[src/rtl/level_calibrator_pkg.sv]
// Shared constants and types for the liquid-level meter calibration path.
package level_calibrator_pkg;

  localparam int LC_RAW_W     = 12;
  localparam int LC_PCT_MAX   = 100;
  localparam int LC_DIV_STEPS = 19;

  localparam logic [1:0] ST_IDLE = 2'd0;
  localparam logic [1:0] ST_PREP = 2'd1;
  localparam logic [1:0] ST_DIV  = 2'd2;
  localparam logic [1:0] ST_DONE = 2'd3;

  typedef enum logic [1:0] {
    CLAMP_NONE,
    CLAMP_ZERO,
    CLAMP_FULL,
    CLAMP_ERR
  } clamp_t;

endpackage

[src/rtl/level_calibrator_if.sv]
// Sample, calibration-pulse and level-result bundle between sensor front end and calibrator.
interface level_calibrator_if
  import level_calibrator_pkg::*;
#(
  parameter int RAW_W = LC_RAW_W
) ();

  logic [RAW_W-1:0] raw_value;
  logic             raw_valid;
  logic             cal_clear;
  logic             save_high;
  logic             save_low;
  logic [6:0]       level_pct;
  logic             level_valid;
  logic             level_err;
  logic [RAW_W-1:0] cal_high;
  logic [RAW_W-1:0] cal_low;
  logic             cal_ok;
  logic             busy;

  modport master (
    output raw_value, raw_valid, cal_clear, save_high, save_low,
    input  level_pct, level_valid, level_err, cal_high, cal_low, cal_ok, busy
  );

  modport slave (
    input  raw_value, raw_valid, cal_clear, save_high, save_low,
    output level_pct, level_valid, level_err, cal_high, cal_low, cal_ok, busy
  );

endinterface

[src/rtl/level_calibrator_seq_divider.sv]
// Restoring unsigned divider, one quotient bit per clock. 'done' is high during the
// cycle whose edge performs the final step; quot is valid from the following cycle.
module level_calibrator_seq_divider
  import level_calibrator_pkg::*;
#(
  parameter int NUM_W = LC_DIV_STEPS,
  parameter int DEN_W = LC_RAW_W
) (
  input  logic             clk,
  input  logic             rst,
  input  logic             start,
  input  logic [NUM_W-1:0] num,
  input  logic [DEN_W-1:0] den,
  output logic [NUM_W-1:0] quot,
  output logic             done
);

  localparam int CNT_W = $clog2(NUM_W + 1);

  logic [CNT_W-1:0] cnt;
  logic [DEN_W-1:0] rem;
  logic [NUM_W-1:0] q;
  logic [DEN_W:0]   shifted;
  logic             fits;

  // Partial remainder is one bit wider than the divisor before the trial subtract.
  always_comb begin
    shifted = {rem, q[NUM_W-1]};
    fits    = shifted >= {1'b0, den};
  end

  assign done = (cnt == CNT_W'(1));
  assign quot = q;

  always_ff @(posedge clk or posedge rst) begin
    if (rst) begin
      cnt <= '0;
      rem <= '0;
      q   <= '0;
    end else if (start) begin
      cnt <= CNT_W'(NUM_W);
      rem <= '0;
      q   <= num;
    end else if (cnt != '0) begin
      cnt <= cnt - CNT_W'(1);
      rem <= DEN_W'(fits ? (shifted - {1'b0, den}) : shifted);
      q   <= {q[NUM_W-2:0], fits};
    end
  end

endmodule

[src/rtl/level_calibrator.sv]
// Holds empty/full calibration points and converts each raw sample to a 0..PCT_MAX level.
//   state   | meaning
//   IDLE    | waiting for raw_valid; snapshots sample and calibration
//   PREP    | builds numerator/denominator, latches clamp code, starts divider
//   DIV     | divider running, fixed 19 steps regardless of clamp
//   DONE    | publishes level_pct/level_err with a one-cycle level_valid
module level_calibrator
  import level_calibrator_pkg::*;
#(
  parameter int RAW_W   = LC_RAW_W,
  parameter int PCT_MAX = LC_PCT_MAX
) (
  input  logic         clk_100MHz,
  input  logic         reset,
  level_calibrator_if.slave bus
);

  localparam int NUM_W = RAW_W + 7;

  logic [1:0]       state;
  logic [RAW_W-1:0] raw_last;
  logic [RAW_W-1:0] cal_high;
  logic [RAW_W-1:0] cal_low;
  logic [RAW_W-1:0] sample;
  logic [RAW_W-1:0] snap_high;
  logic [RAW_W-1:0] snap_low;
  clamp_t           clamp;
  clamp_t           clamp_next;
  logic [6:0]       level_pct;
  logic             level_valid;
  logic             level_err;
  logic             busy;
  logic [NUM_W-1:0] span_x;
  logic [NUM_W-1:0] div_num;
  logic [RAW_W-1:0] div_den;
  logic [NUM_W-1:0] div_quot;
  logic             div_done;

  assign bus.level_pct   = level_pct;
  assign bus.level_valid = level_valid;
  assign bus.level_err   = level_err;
  assign bus.cal_high    = cal_high;
  assign bus.cal_low     = cal_low;
  assign bus.cal_ok      = cal_high > cal_low;
  assign bus.busy        = busy;

  // x*100 as shifts; only meaningful when the clamp code is NONE.
  always_comb begin
    span_x  = NUM_W'(sample - snap_low);
    div_num = (span_x << 6) + (span_x << 5) + (span_x << 2);
    div_den = snap_high - snap_low;
    clamp_next = CLAMP_NONE;
    if (snap_high <= snap_low)       clamp_next = CLAMP_ERR;
    else if (sample <= snap_low)     clamp_next = CLAMP_ZERO;
    else if (sample >= snap_high)    clamp_next = CLAMP_FULL;
  end

  level_calibrator_seq_divider #(
    .NUM_W (NUM_W),
    .DEN_W (RAW_W)
  ) u_div (
    .clk   (clk_100MHz),
    .rst   (reset),
    .start (state == ST_PREP),
    .num   (div_num),
    .den   (div_den),
    .quot  (div_quot),
    .done  (div_done)
  );

  // Saves read raw_last before this cycle's raw_valid updates it.
  always_ff @(posedge clk_100MHz or posedge reset) begin
    if (reset) begin
      raw_last <= '0;
      cal_high <= '1;
      cal_low  <= '0;
    end else begin
      if (bus.raw_valid) raw_last <= bus.raw_value;
      if (bus.cal_clear) begin
        cal_high <= '1;
        cal_low  <= '0;
      end else begin
        if (bus.save_high) cal_high <= raw_last;
        if (bus.save_low)  cal_low  <= raw_last;
      end
    end
  end

  always_ff @(posedge clk_100MHz or posedge reset) begin
    if (reset) begin
      state       <= ST_IDLE;
      sample      <= '0;
      snap_high   <= '0;
      snap_low    <= '0;
      clamp       <= CLAMP_NONE;
      level_pct   <= '0;
      level_valid <= 1'b0;
      level_err   <= 1'b0;
      busy        <= 1'b0;
    end else begin
      level_valid <= 1'b0;
      case (state)
        ST_IDLE: begin
          if (bus.raw_valid) begin
            sample    <= bus.raw_value;
            snap_high <= cal_high;
            snap_low  <= cal_low;
            busy      <= 1'b1;
            state     <= ST_PREP;
          end
        end
        ST_PREP: begin
          clamp <= clamp_next;
          state <= ST_DIV;
        end
        ST_DIV: begin
          if (div_done) state <= ST_DONE;
        end
        ST_DONE: begin
          level_valid <= 1'b1;
          busy        <= 1'b0;
          state       <= ST_IDLE;
          level_err   <= (clamp == CLAMP_ERR);
          case (clamp)
            CLAMP_ERR:  level_pct <= '0;
            CLAMP_ZERO: level_pct <= '0;
            CLAMP_FULL: level_pct <= 7'(PCT_MAX);
            default:    level_pct <= 7'(div_quot);
          endcase
        end
        default: state <= ST_IDLE;
      endcase
    end
  end

endmodule

[src/flat_wrapper.sv]
// flat-port wrapper written by rule: the top's interface ports become plain ports
module level_calibrator_flat import level_calibrator_pkg::*;
#(
  parameter int RAW_W   = LC_RAW_W,
  parameter int PCT_MAX = LC_PCT_MAX
)
  (clk_100MHz, reset, bus_raw_value, bus_raw_valid, bus_cal_clear, bus_save_high, bus_save_low, bus_level_pct, bus_level_valid, bus_level_err, bus_cal_high, bus_cal_low, bus_cal_ok, bus_busy);
  level_calibrator_if #(.RAW_W(RAW_W)) bus_i ();
  input  logic clk_100MHz;
  input  logic reset;
  input wire logic [$bits(bus_i.raw_value)-1:0] bus_raw_value;
  input wire logic [$bits(bus_i.raw_valid)-1:0] bus_raw_valid;
  input wire logic [$bits(bus_i.cal_clear)-1:0] bus_cal_clear;
  input wire logic [$bits(bus_i.save_high)-1:0] bus_save_high;
  input wire logic [$bits(bus_i.save_low)-1:0] bus_save_low;
  output wire logic [$bits(bus_i.level_pct)-1:0] bus_level_pct;
  output wire logic [$bits(bus_i.level_valid)-1:0] bus_level_valid;
  output wire logic [$bits(bus_i.level_err)-1:0] bus_level_err;
  output wire logic [$bits(bus_i.cal_high)-1:0] bus_cal_high;
  output wire logic [$bits(bus_i.cal_low)-1:0] bus_cal_low;
  output wire logic [$bits(bus_i.cal_ok)-1:0] bus_cal_ok;
  output wire logic [$bits(bus_i.busy)-1:0] bus_busy;
  assign bus_i.raw_value = bus_raw_value;
  assign bus_i.raw_valid = bus_raw_valid;
  assign bus_i.cal_clear = bus_cal_clear;
  assign bus_i.save_high = bus_save_high;
  assign bus_i.save_low = bus_save_low;
  assign bus_level_pct = bus_i.level_pct;
  assign bus_level_valid = bus_i.level_valid;
  assign bus_level_err = bus_i.level_err;
  assign bus_cal_high = bus_i.cal_high;
  assign bus_cal_low = bus_i.cal_low;
  assign bus_cal_ok = bus_i.cal_ok;
  assign bus_busy = bus_i.busy;
  level_calibrator #(.RAW_W(RAW_W), .PCT_MAX(PCT_MAX)) u_core (.clk_100MHz(clk_100MHz), .reset(reset), .bus(bus_i));
endmodule
[config.mk]
export PLATFORM = asap7
export DESIGN_NAME = level_calibrator_flat
export DESIGN_NICKNAME = d
export VERILOG_FILES = /design/src/rtl/level_calibrator_pkg.sv /design/src/rtl/level_calibrator_if.sv /design/src/rtl/level_calibrator_seq_divider.sv /design/src/rtl/level_calibrator.sv /design/src/flat_wrapper.sv
export SDC_FILE = /design/constraint.sdc
export NUM_CORES = 1
export LEC_CHECK = 0
export BUFFER_PORTS_ARGS = -buffer_cell BUFx3_ASAP7_75t_R
export CAP_MARGIN = 20
export CELL_PAD_IN_SITES_DETAIL_PLACEMENT = 2
export CELL_PAD_IN_SITES_GLOBAL_PLACEMENT = 2
export CORE_ASPECT_RATIO = 1.25
export CORE_MARGIN = 1.2
export CORE_UTILIZATION = 46
export CORNER = BC
export CTS_BUF_LIST = BUFx4_ASAP7_75t_R
export DETAILED_ROUTE_END_ITERATION = 8
export HOLD_SLACK_MARGIN = 10.0
export PLACE_DENSITY = 0.85
export SLEW_MARGIN = 10
export SYNTH_ARGS = -nofsm -noshare
export SYNTH_HDL_FRONTEND = slang
export SYNTH_SLANG_ARGS = --single-unit
[constraint.sdc]
# times in ps, capacitances in fF
create_clock -name clk_100MHz -period 870 [get_ports clk_100MHz]
set_input_delay 87 -clock clk_100MHz [delete_from_list [all_inputs] [get_ports clk_100MHz]]
set_output_delay 87 -clock clk_100MHz [all_outputs]
set_load 5 [all_outputs]
After elaboration in Yosys (flattened, before gate mapping)
Index checks and enable logic that the tools add are counted.
W data, S select, Z words.
{"block": "word_totals", "regBits": 122, "elab_cells": 66, "in_bits": 18, "out_inout_bits": 35}
{"block": "op_classes", "eq_ne": 9, "magnitude_cmp": 5, "muxes": 21, "n_addsub": 6, "reduce_logical": 10}
{"operator": "$mux W12", "count": 7}
{"operator": "$add A19 B19 Y19", "count": 2}
{"operator": "$mux W19", "count": 2}
{"operator": "$le A12 B12 Y1", "count": 2}
{"operator": "$sub A12 B12 Y12", "count": 2}
{"operator": "$pmux W7 S2", "count": 1}
{"operator": "$ge A13 B12 Y1", "count": 1}
{"operator": "$sub A12 B12 Y13", "count": 1}
{"operator": "$ge A12 B12 Y1", "count": 1}
{"operator": "$gt A12 B12 Y1", "count": 1}
{"operator": "$mux W2", "count": 5}
{"operator": "$mux W5", "count": 2}
{"operator": "$eq A2 B2 Y1 const B", "count": 4}
{"operator": "$pmux W2 S4", "count": 1}
{"operator": "$reduce_bool A2 Y1", "count": 4}
{"operator": "$reduce_and A2 Y1", "count": 3}
{"operator": "$eq A5 B1 Y1 const B", "count": 1}
{"operator": "$reduce_bool A5 Y1", "count": 1}
{"operator": "$sub A5 B1 Y5 const B", "count": 1}
{"operator": "$eq A2 B1 Y1 const B", "count": 2}
{"operator": "$logic_not A2 Y1", "count": 1}
{"operator": "$mux W1", "count": 2}
{"operator": "$ne A2 B1 Y1 const B", "count": 1}
{"operator": "$ne A2 B2 Y1 const B", "count": 1}
{"operator": "other kinds (2)", "count": 2}

Depth between registers and ports, before layout
Gate-level depths: netlist of the first run.
{"block": "depth", "ltp_word": 5, "ltp_mapped": 23, "ltp_nobuf": 23}

Hierarchy
From an unflattened synthesis of the first run, not the netlist that was laid out.
{"block": "unflattened", "hier_cells": 957, "area_unflattened_um2": 130.666}
{"mod": "level_calibrator", "area_each_um2": 91.475, "n_inst": 1, "cells_per_inst": 662, "seq_area_each_um2": 32.601}
{"mod": "level_calibrator_seq_divider", "area_each_um2": 39.191, "n_inst": 1, "cells_per_inst": 295, "seq_area_each_um2": 13.647}

Worst setup path before layout of the first run
OpenSTA, ideal clock, no wires.
{"block": "synth_timing", "kind": "register to register", "startpoint": "register u_core.snap_low[0]", "endpoint": "register u_core.u_div.q[17] (netlist: u_core.u_div.quot[17])", "path_slack_ps": 278.8, "path_buffers": 0, "arrival_time_ps": 576.4, "period_less_slack_ps": 591.2, "stages_incl_launch_ff": 24, "setup_ps": 14.7, "t_required_ps": 855.3, "path_cell_list": "DFFASRHQNx1 > INVx1 > AND2x2 > FAx1 > MAJx2 > MAJx2 > MAJx2 > MAJx2 > MAJx2 > MAJx2 > MAJx2 > AO21x1 > XNOR2x2 > FAx1 > OA211x2 > AO21x1 > OR2x2 > MAJx2 > MAJx2 > MAJx2 > MAJx2 > XNOR2x2 > XNOR2x2 > AO21x1"}
{"block": "synth_via", "elab_chain_len": 4}
{"item": "start, declared", "line": "level_calibrator.sv:26", "text": "logic [RAW_W-1:0] snap_low;"}
{"item": "start signal, assigned", "line": "level_calibrator.sv:107", "text": "snap_low <= cal_low;"}
{"item": "$sub A12 B12 Y13 (*)", "line": "level_calibrator.sv:49", "text": "span_x = NUM_W'(sample - snap_low);"}
{"item": "$add A19 B19 Y19", "line": "level_calibrator.sv:50", "text": "div_num = (span_x << 6) + (span_x << 5) + (span_x << 2);"}
{"item": "$add A19 B19 Y19 (*)", "line": "level_calibrator.sv:50"}
{"item": "$mux W19 (*)", "line": "level_calibrator_seq_divider.sv:40", "text": "end else if (start) begin"}
{"item": "end signal, assigned", "line": "level_calibrator_seq_divider.sv:43", "text": "q <= num;"}
{"item": "end signal, assigned", "line": "level_calibrator_seq_divider.sv:47", "text": "q <= {q[NUM_W-2:0], fits};"}
{"item": "end, declared", "line": "level_calibrator_seq_divider.sv:22", "text": "logic [NUM_W-1:0] q;"}
Mark *: on every way between the ends. The rest lies on a longest branch, timed or not.
A chain may end at the register's enable or synchronous reset.

Worst setup path in the final report of the first run
Ends and elaborated chain as after synthesis.

==> results.cfg, run 1 <==
[finish]
final_nets = 1134
drive_gt1_frac = 0.3276
area_growth_pct = 10.64
final_common_cell = INVx1
final_cell_mix = 145 x INVx1, 139 x NAND2x1, 122 x DFFASRHQNx1, 122 x TIEHIx1, 65 x OA21x2
diodes = 0

[synth]
synth.area.top_cells = DFFASRHQNx1 36%, NAND2x1 9.5%, XNOR2x2 5.6%
synth_top_cell_by_area = DFFASRHQNx1
yosys.cell_types.count = 42
synth.top_cell.area_share = 0.3607
yosysWarnings = 1
syn_area_um2 = 128.2
synth-seq-cells = 122
netlist_instances = 941
avgSynthCellArea_um2 = 0.1363
synthArstFlopShare = 1.000
ys.flop_type = DFFASRHQNx1
ys_seq_area_frac = 0.3607

[floorplan]
dieArea_um2 = 365.1
initial_utilization = 0.4703
core_area_um2 = 272.6
rows = 68
die_w_um = 17.33
die_y_um = 21.07
io_pins = 53

[setup_path]
slowest_stage = FAx1
crit_path_max_fanout = 5
crit_buf_inv = 1
cp-start-kind = flip-flop
path_common_cell = MAJx2
arrival_ps = 673
slowest_delay_ps = 85
crit_type = reg -> reg
worstPathCellList = INVx1, AND2x2, FAx1, MAJx2, MAJx2, MAJx2, MAJx2, MAJx2, MAJx2, MAJx2, AO21x1, XNOR2x2, FAx1, OA211x2, AO21x1, OR2x2, MAJx2, MAJx2, MAJx2, MAJx2, XNOR2x2, XNOR2x2, AO21x1
worstPathRequired_ps = 913
cp-end-kind = flip-flop
critPathTopFamily = adder cells

[clocking]
cts_sinks = 122
clk_latency_ps = 57
postCtsSetupBuffers = 0
postCtsHoldBufs = 0
numCtsBuffers = 17
cts_tree = done
cts_root_buf = BUFx4
h-tree-depth = 4
path_clk_slew_ps = 19
clock_path_buffers = 2
cts_resized = 0

[routing]
routedWlPerCell_um = 2.253
first_pass_iters = 4
drt_wl_total_mm = 2.803
drc_errors = 0
wl_m3_mm = 1.579
num_vias = 8781
antenna_left = 0
first_iter_violations = 200
wl_m2_mm = 1.034
wl_m4_um = 142
viasPerCell = 7.059

[timing]
finalHoldViolations = 0
timing.final.crit_period_ps = 629.1
setup_viol_count_final = 0
fmax_mhz = 1590
min_period_over_period = 0.7231
rsz0062_at_grt = false
finalClockSkew_ps = 5.001
worstMarginPinSlew_ps = 183.5
relSlewSlack = 0.4266
drv_slew = 0
tns_ps = 0

[flow_run]
maxCapViolCount = 0

[run_status]
status = finished clean

[placed_design]
place.gp.congestion = 0.5625
dp_hpwl_mm = 2.229
port_buffers = 52

[global_routing]
grt.overflow.total = 0
grt_pass1_vias = 8549
grt_start_max_net_pins = 64
grtUsageTotal = 0.09608
grt_pass1_wl_mm = 4.478

[worst_hold_path]
hp-class = reg -> reg
[cell usage after synthesis (4+ instances only)]
cell	count
INVx1	146
NAND3x1	5
AND4x1	9
AO32x1	12
AND3x1	16
FAx1	19
AO221x1	10
OR3x1	15
AO22x1	13
OAI21x1	17
AO21x1	59
AO31x2	5
OAI22x1	6
MAJx2	44
OA211x2	32
AOI22x1	4
BUFx2	33
AND2x2	42
DFFASRHQNx1	122
NOR2x1	8
OA22x2	5
OA21x2	65
AOI21x1	6
OR4x1	5
NAND2x1	139
OR2x2	10
XNOR2x2	45
XOR2x2	21
[logic make-up after synthesis]
kind of cell    synth area share
other cells            0.0003411
flops                     0.3607
xor+xnor                 0.08664
simple gates              0.1812
compound gates            0.2218
fa+ha+maj                0.07527
buf+inv                  0.07402
[path summary, 6_finish.rpt]
| check | start | to | slack, ps | depth (start not counted) |
|---|---|---|---|---|
| setup / recovery | u_core.snap_low[0] | u_core.u_div.quot[17] | 241 | 23 |
| hold / removal | u_core.u_div.cnt[4] | u_core.u_div.cnt[4] | 38 | 1 |
| setup reg to reg | u_core.snap_low[0] | u_core.u_div.quot[17] | 241 | 23 |
| hold reg to reg | u_core.u_div.cnt[4] | u_core.u_div.cnt[4] | 38 | 1 |
| max in group asynchronous | reset | u_core.bus.cal_high[9] | 660 | 3 |
| min in group asynchronous | reset | u_core.bus.cal_low[1] | 49 | 2 |
[area by class of cell]
| cell class | count | area, um2 |
|---|---|---|
| sequential | 122 | 46.25 |
| inverter | 146 | 6.415 |
| clock buffer | 18 | 1.837 |
| clock inverter | 12 | 0.8019 |
| fill | 1876 | 130.8 |
| tie | 122 | 5.336 |
| multi-input combinational | 633 | 72.46 |
| tap | 136 | 3.966 |
| timing repair buffer | 55 | 4.811 |
[sequential cells by signal (all words and copies together) (netlist names)]
signal                  cells
u_core.u_div.quot          19
u_core.bus.level_valid      1
u_core.snap_low            12
u_core.bus.cal_low         12
u_core.clamp                2
u_core.u_div.cnt            5
u_core.bus.level_pct        7
u_core.u_div.rem           12
u_core.bus.cal_high        12
u_core.bus.level_err        1
u_core.raw_last            12
u_core.snap_high           12
u_core.state                2
u_core.bus.busy             1
u_core.sample              12
[per-stage QoR]
step	cells	utilization	worst slack, ps	instance area [um2]	hold slack [ps]
finish	1244	0.5204	240.9	141.9	38.01
global route	1244	0.5204	220.3	141.9	39.65
CTS	1244	0.5204	242.8	141.9	38.28
detailed placement	1214	0.5107	244.8	139.2	37.98
global placement	1214	0.5107	256.1	139.2	37.77
floorplan	1062	-	278.8	133.5	36.44
[layer usage]
metal / up-vias / share of wire / global-route usage
M1: 3286 / - / -
M4: 39 / 0.051 / 0.02108
M5: 0 / 0.017 / 0.02047
M3: 290 / 0.56 / 0.2218
M7: - / 0 / 0
M2: 5166 / 0.37 / 0.1992
M6: 0 / 0 / 0
Power of run 1 is left out: the tool's default activity adds up to more than one toggle a clock period on the data nets, which glitch-free logic cannot reach.
==> inputs of run 2 (changes only) <==
Settings changed: ABC_AREA set to 1, CORE_UTILIZATION 46 to 38, PLACE_DENSITY 0.85 to 0.75.
Clock period 870 ps to 540 ps, I/O delays scaled along.
==> run 2 against run 1 <==
  * Clock skew decreased by 0.12 ps
  * Worst hold slack got worse by 20 ps
  * Cell count increased by 6.7%
  * Setup slack got worse by 170 ps
  * Critical path depth decreased by 1
  * Synthesized area increased by 0.91%
  * Register-to-register slack got worse by 170 ps
  * Non-clock buffer count increased by 14
  * Global-route usage decreased by 1.4 points
  * Cell area increased by 2.3%
==> results.cfg, run 2 <==
[finish]
final_common_cell = INVx1
drive_gt1_frac = 0.2167
diodes = 0
largest_reg_flops = 19
final_nets = 1201
fill_cells = 2166
area_growth_pct = 12.16
final_cell_mix = 161 x INVx1, 122 x AO21x1, 122 x DFFASRHQNx1, 122 x TIEHIx1, 114 x NOR2x1

[routing]
wl_m3_mm = 1.611
antenna_left = 0
viasPerCell = 6.560
wl_m2_mm = 1.091
drc_errors = 0
first_pass_iters = 4
wl_m4_um = 115
drt_wl_total_mm = 2.867
routedWlPerCell_um = 2.161
first_iter_violations = 187
num_vias = 8705

[floorplan]
rows = 75
initial_utilization = 0.3893
core_area_um2 = 332.4
die_y_um = 23.03
io_pins = 53
die_w_um = 18.91
dieArea_um2 = 435.4

[timing]
worstMarginPinSlew_ps = 159.8
finalClockSkew_ps = 4.879
timing.final.crit_period_ps = 468.0
relSlewSlack = 0.5005
finalHoldViolations = 0
drv_slew = 0
tns_ps = 0
setup_viol_count_final = 0
min_period_over_period = 0.8666
rsz0062_at_grt = false
fmax_mhz = 2137

[clocking]
postCtsHoldBufs = 13
postCtsSetupBuffers = 0
cts_tree = done
path_clk_slew_ps = 20
cts_sinks = 122
clock_path_buffers = 2
cts_resized = 0
numCtsBuffers = 17
h-tree-depth = 4
clk_latency_ps = 57
cts_root_buf = BUFx4

[setup_path]
arrival_ps = 511
slowest_stage = DFFASRHQNx1
cp-end-kind = flip-flop
worstPathRequired_ps = 583
cp-start-kind = flip-flop
crit_buf_inv = 5
crit_path_max_fanout = 7
slowest_delay_ps = 69
path_common_cell = INVx1
critPathTopFamily = compound AO/OA/AOI/OAI gates
crit_type = reg -> reg
worstPathCellList = XNOR2x2, AND3x1, INVx1, OA21x2, INVx1, AO21x1, AO21x1, XOR2x2, FAx1, INVx1, NAND2x1, INVx1, AO21x1, AOI21x1, OR2x2, AOI22x1, AOI21x1, INVx1, AO221x1, OAI21x1, NAND2x1, OAI21x1

[synth]
synthTopCellsByCount = 162 x INVx1, 122 x AO21x1, 122 x DFFASRHQNx1, 114 x NOR2x1, 68 x NAND2x1
netlist_instances = 994
ys_seq_area_frac = 0.3574
synthArstFlopShare = 1.000
yosysWarnings = 1
synth_top_cell_by_area = DFFASRHQNx1
ys.flop_type = DFFASRHQNx1
synth.top_cell.area_share = 0.3574
avgSynthCellArea_um2 = 0.1302
syn_area_um2 = 129.4
synth.area.top_cells = DFFASRHQNx1 36%, AO21x1 8.2%, NOR2x1 7.7%
synth_most_common_cell = INVx1
yosys.cell_types.count = 38
synth-seq-cells = 122

[flow_run]
maxCapViolCount = 0

[run_status]
status = finished clean

[global_routing]
grt_pass1_vias = 8673
grtUsageTotal = 0.08199
grt_start_max_net_pins = 57
grt.overflow.total = 0
grt_pass1_wl_mm = 4.567

[worst_hold_path]
hp-class = in -> reg

[placed_design]
dp_hpwl_mm = 2.317
port_buffers = 52
place.gp.congestion = 0.5551
[run 2: path summary, 6_finish.rpt]
check / startpoint / to / slack, ps / cells after the start
worst min-delay path: bus_raw_value[9] / u_core.raw_last[9] / 18 / 3
worst max register to register: u_core.snap_low[3] / u_core.u_div.quot[17] / 72 / 22
worst min register to register: u_core.bus.level_pct[1] / u_core.bus.level_pct[1] / 48 / 2
max in group asynchronous: reset / u_core.bus.level_pct[6] / 406 / 5
worst max-delay path: u_core.snap_low[3] / u_core.u_div.quot[17] / 72 / 22
min in group asynchronous: reset / u_core.snap_high[5] / 19 / 3
[run 2: through the flow]
step                worst slack [ps]  area, um2  utilization  hold WS (ps)  std cells
finish                         72.04      145.1       0.4366         18.31       1327
global placement               81.89      140.7       0.4231         48.24       1281
floorplan                      105.1      134.7            -         45.19       1115
global route                   53.06      145.1       0.4366         12.91       1327
detailed placement             75.90      141.0       0.4241         48.60       1282
CTS                            69.57      145.1       0.4366         13.61       1327
[run 2: worst register-to-register path, stage delays in order (launching register included)]
cell and delay, ps:
DFFASRHQNx1 69, XNOR2x2 37, AND3x1 13, INVx1 7, OA21x2 20, INVx1 7
AO21x1 18, AO21x1 20, XOR2x2 34, FAx1 47, INVx1 12, NAND2x1 16
INVx1 12, AO21x1 19, AOI21x1 12, OR2x2 18, AOI22x1 10, AOI21x1 15
INVx1 9, AO221x1 28, OAI21x1 9, NAND2x1 9, OAI21x1 11
[run 2: final cells by class]
| cell class | count | area [um2] | share of cell area |
|---|---|---|---|
| Multi-Input combinational cell | 661 | 72.14 | 0.4971 |
| Sequential cell | 122 | 46.25 | 0.3187 |
| Inverter | 171 | 7.684 | 0.05294 |
| Timing Repair Buffer | 69 | 6.138 | 0.04229 |
| Tie cell | 122 | 5.336 | 0.03677 |
| Tap cell | 150 | 4.374 | 0.03014 |
| Clock buffer | 17 | 1.735 | 0.01196 |
| Clock inverter | 15 | 1.473 | 0.01015 |
[run 2: logic make-up (layout without fill, tap and decap cells)]
family                   Yosys count  in the layout  share of synthesized area
AO/OA/AOI/OAI                    294            294                     0.2421
XOR/XNOR                          61             61                    0.07561
adder cells (fa/ha/maj)           27             27                    0.03808
buffers and inverters            210            272                    0.08485
flip-flops                       122            122                     0.3574
other                              1            122                  0.0003380
AND/OR/NAND/NOR                  279            279                     0.2016
[run 2: per-layer routing]
metal / up-vias / share of wire / GRT usage
M1: 3397 / - / -
M2: 5067 / 0.38 / 0.1673
M3: 206 / 0.56 / 0.1899
M4: 35 / 0.040 / 0.01872
M5: 0 / 0.017 / 0.01834
M6: 0 / 0 / 0
M7: - / 0 / 0
Power of run 2 is left out for the same reason.
==> inputs of run 3 (changes only) <==
Settings changed: PLACE_DENSITY 0.75 to 0.81.
==> run 3 against run 2 <==
  * Worst hold slack lost 4.6 ps
  * Cell area shrank 0.22%
  * Die area did not move
  * Flip-flop and latch count did not move
  * Sequential share of layout area rose by 0.070 points
  * Critical path depth down 6
  * Cell count about the same
  * Count of clock-buffer cells in the layout increased by 1
  * Non-clock buffer count decreased by 1
  * Setup slack got worse by 3.3 ps
  * First-iteration DRC count rose by 9.1%
  * Highest routed layer unchanged
==> results.cfg, run 3 (synthesis results as in run 2) <==
[global_routing]
grt_start_max_net_pins = 61
grt_pass1_vias = 8789
grt_pass1_wl_mm = 4.577
grt.overflow.total = 0
grtUsageTotal = 0.08123

[finish]
fill_cells = 2132
final_nets = 1200
diodes = 0
drive_gt1_frac = 0.2160
final_cell_area_um2 = 144.8
final_cell_mix = 161 x INVx1, 122 x AO21x1, 122 x DFFASRHQNx1, 122 x TIEHIx1, 114 x NOR2x1
largest_reg_flops = 19
final_common_cell = INVx1
instances_no_fill = 1326
area_growth_pct = 11.91

[routing]
viasPerCell = 6.623
num_vias = 8782
routedWlPerCell_um = 2.126
drt_wl_total_mm = 2.819
first_pass_iters = 4
drc_errors = 0
antenna_left = 0
first_iter_violations = 204

[setup_path]
worstPathCellList = INVx1, FAx1, FAx1, OR2x2, FAx1, OA21x2, OA21x2, NAND2x1, AO22x1, INVx1, AOI21x1, NOR2x1, INVx1, AOI21x1, XOR2x2, AO21x1
rrSetupSlack_ps = 69
crit_type = reg -> reg
cp-start-kind = flip-flop
startpoint = u_core.snap_low[1]
slowest_delay_ps = 84
arrival_ps = 514
slowest_stage = FAx1
cp-end-kind = flip-flop
crit_path_max_fanout = 5
worstPathRequired_ps = 583
timing.rr.start = u_core.snap_low[1]

[floorplan]
core_area_um2 = 332.4
dieArea_um2 = 435.4
die_w_um = 18.91
initial_utilization = 0.3893
rows = 75
io_pins = 53
die_y_um = 23.03

[timing]
min_period_over_period = 0.8727
rsz0062_at_grt = false
relSlewSlack = 0.2363
timing.final.crit_period_ps = 471.3
tns_ps = 0
setup_viol_count_final = 0
worstMarginPinSlew_ps = 244.4
finalHoldViolations = 0
finalClockSkew_ps = 5.095
fmax_mhz = 2122
drv_slew = 0

[clocking]
cts_tree = done
numCtsBuffers = 17
cts_root_buf = BUFx4
path_clk_slew_ps = 19
h-tree-depth = 4
cts_sinks = 122
clk_latency_ps = 58
clock_path_buffers = 2

[flow_run]
maxCapViolCount = 0

[worst_hold_path]
hp-class = in -> async

[placed_design]
dp.cells = 1281
dp_hpwl_mm = 2.286
port_buffers = 52
place.gp.congestion = 0.5560
place_area_um2 = 140.8

[run_status]
status = finished clean
run 3: cell types whose count changed in the layout (fill, tap and decap cells not counted), sizes merged:
cell,before,now
CKINVDC,1,0
run 3: layout make-up:
cell class / count / area [um2] / area share
inverters: 171 / 7.684 / 0.05306
flip-flops and latches: 122 / 46.25 / 0.3194
repair buffers: 68 / 5.992 / 0.04138
well taps: 150 / 4.374 / 0.03021
clock buffers: 18 / 1.837 / 0.01269
multi-input cells: 661 / 72.14 / 0.4982
tie cells: 122 / 5.336 / 0.03685
clock inverters: 14 / 1.196 / 0.008256
run 3: layer usage:
layer,GRT usage,vias up,routed length (um)
M1,-,3394,-
M2,0.1684,5112,1054
M3,0.1859,255,1583
M4,0.01969,21,148
M5,0.01697,0,33
M6,0,0,0
M7,0,-,0
run 3: final timing paths:
kind / end / cells past startpoint
worst max-delay path: u_core.u_div.quot[16] / 16
worst min-delay path: u_core.bus.cal_low[5] / 3
worst max register to register: u_core.u_div.quot[16] / 16
worst min register to register: u_core.u_div.quot[17] / 3
max in group asynchronous: u_core.bus.cal_high[11] / 4
min in group clk_100MHz: u_core.raw_last[10] / 3
run 3: stage by stage:
step	worst slack (ps)	hold slack [ps]	utilization
after floorplan	105.1	45.19	-
after global placement	82.47	48.18	0.4227
after detailed placement	73.31	48.31	0.4236
after CTS	69.65	15.96	0.4356
after global routing	51.20	12.26	0.4356
final	68.74	13.71	0.4356
run 3: repair_timing:
item                                   4_1_cts  5_1_grt
hold buffers                                13        0
setup buffers                                0        0
endpoints found under the hold margin       26        0
resized for setup                            0        0
run 3: worst max-delay path, delay by kind of cell (launching register included):
kind                     cells  cell delay (ps)
flip-flops                   1               62
AND/OR/NAND/NOR              3               42
XOR/XNOR                     1               25
AO/OA/AOI/OAI                6              101
buffers and inverters        3               44
adder cells (fa/ha/maj)      3              179
Power of run 3 is left out for the same reason.
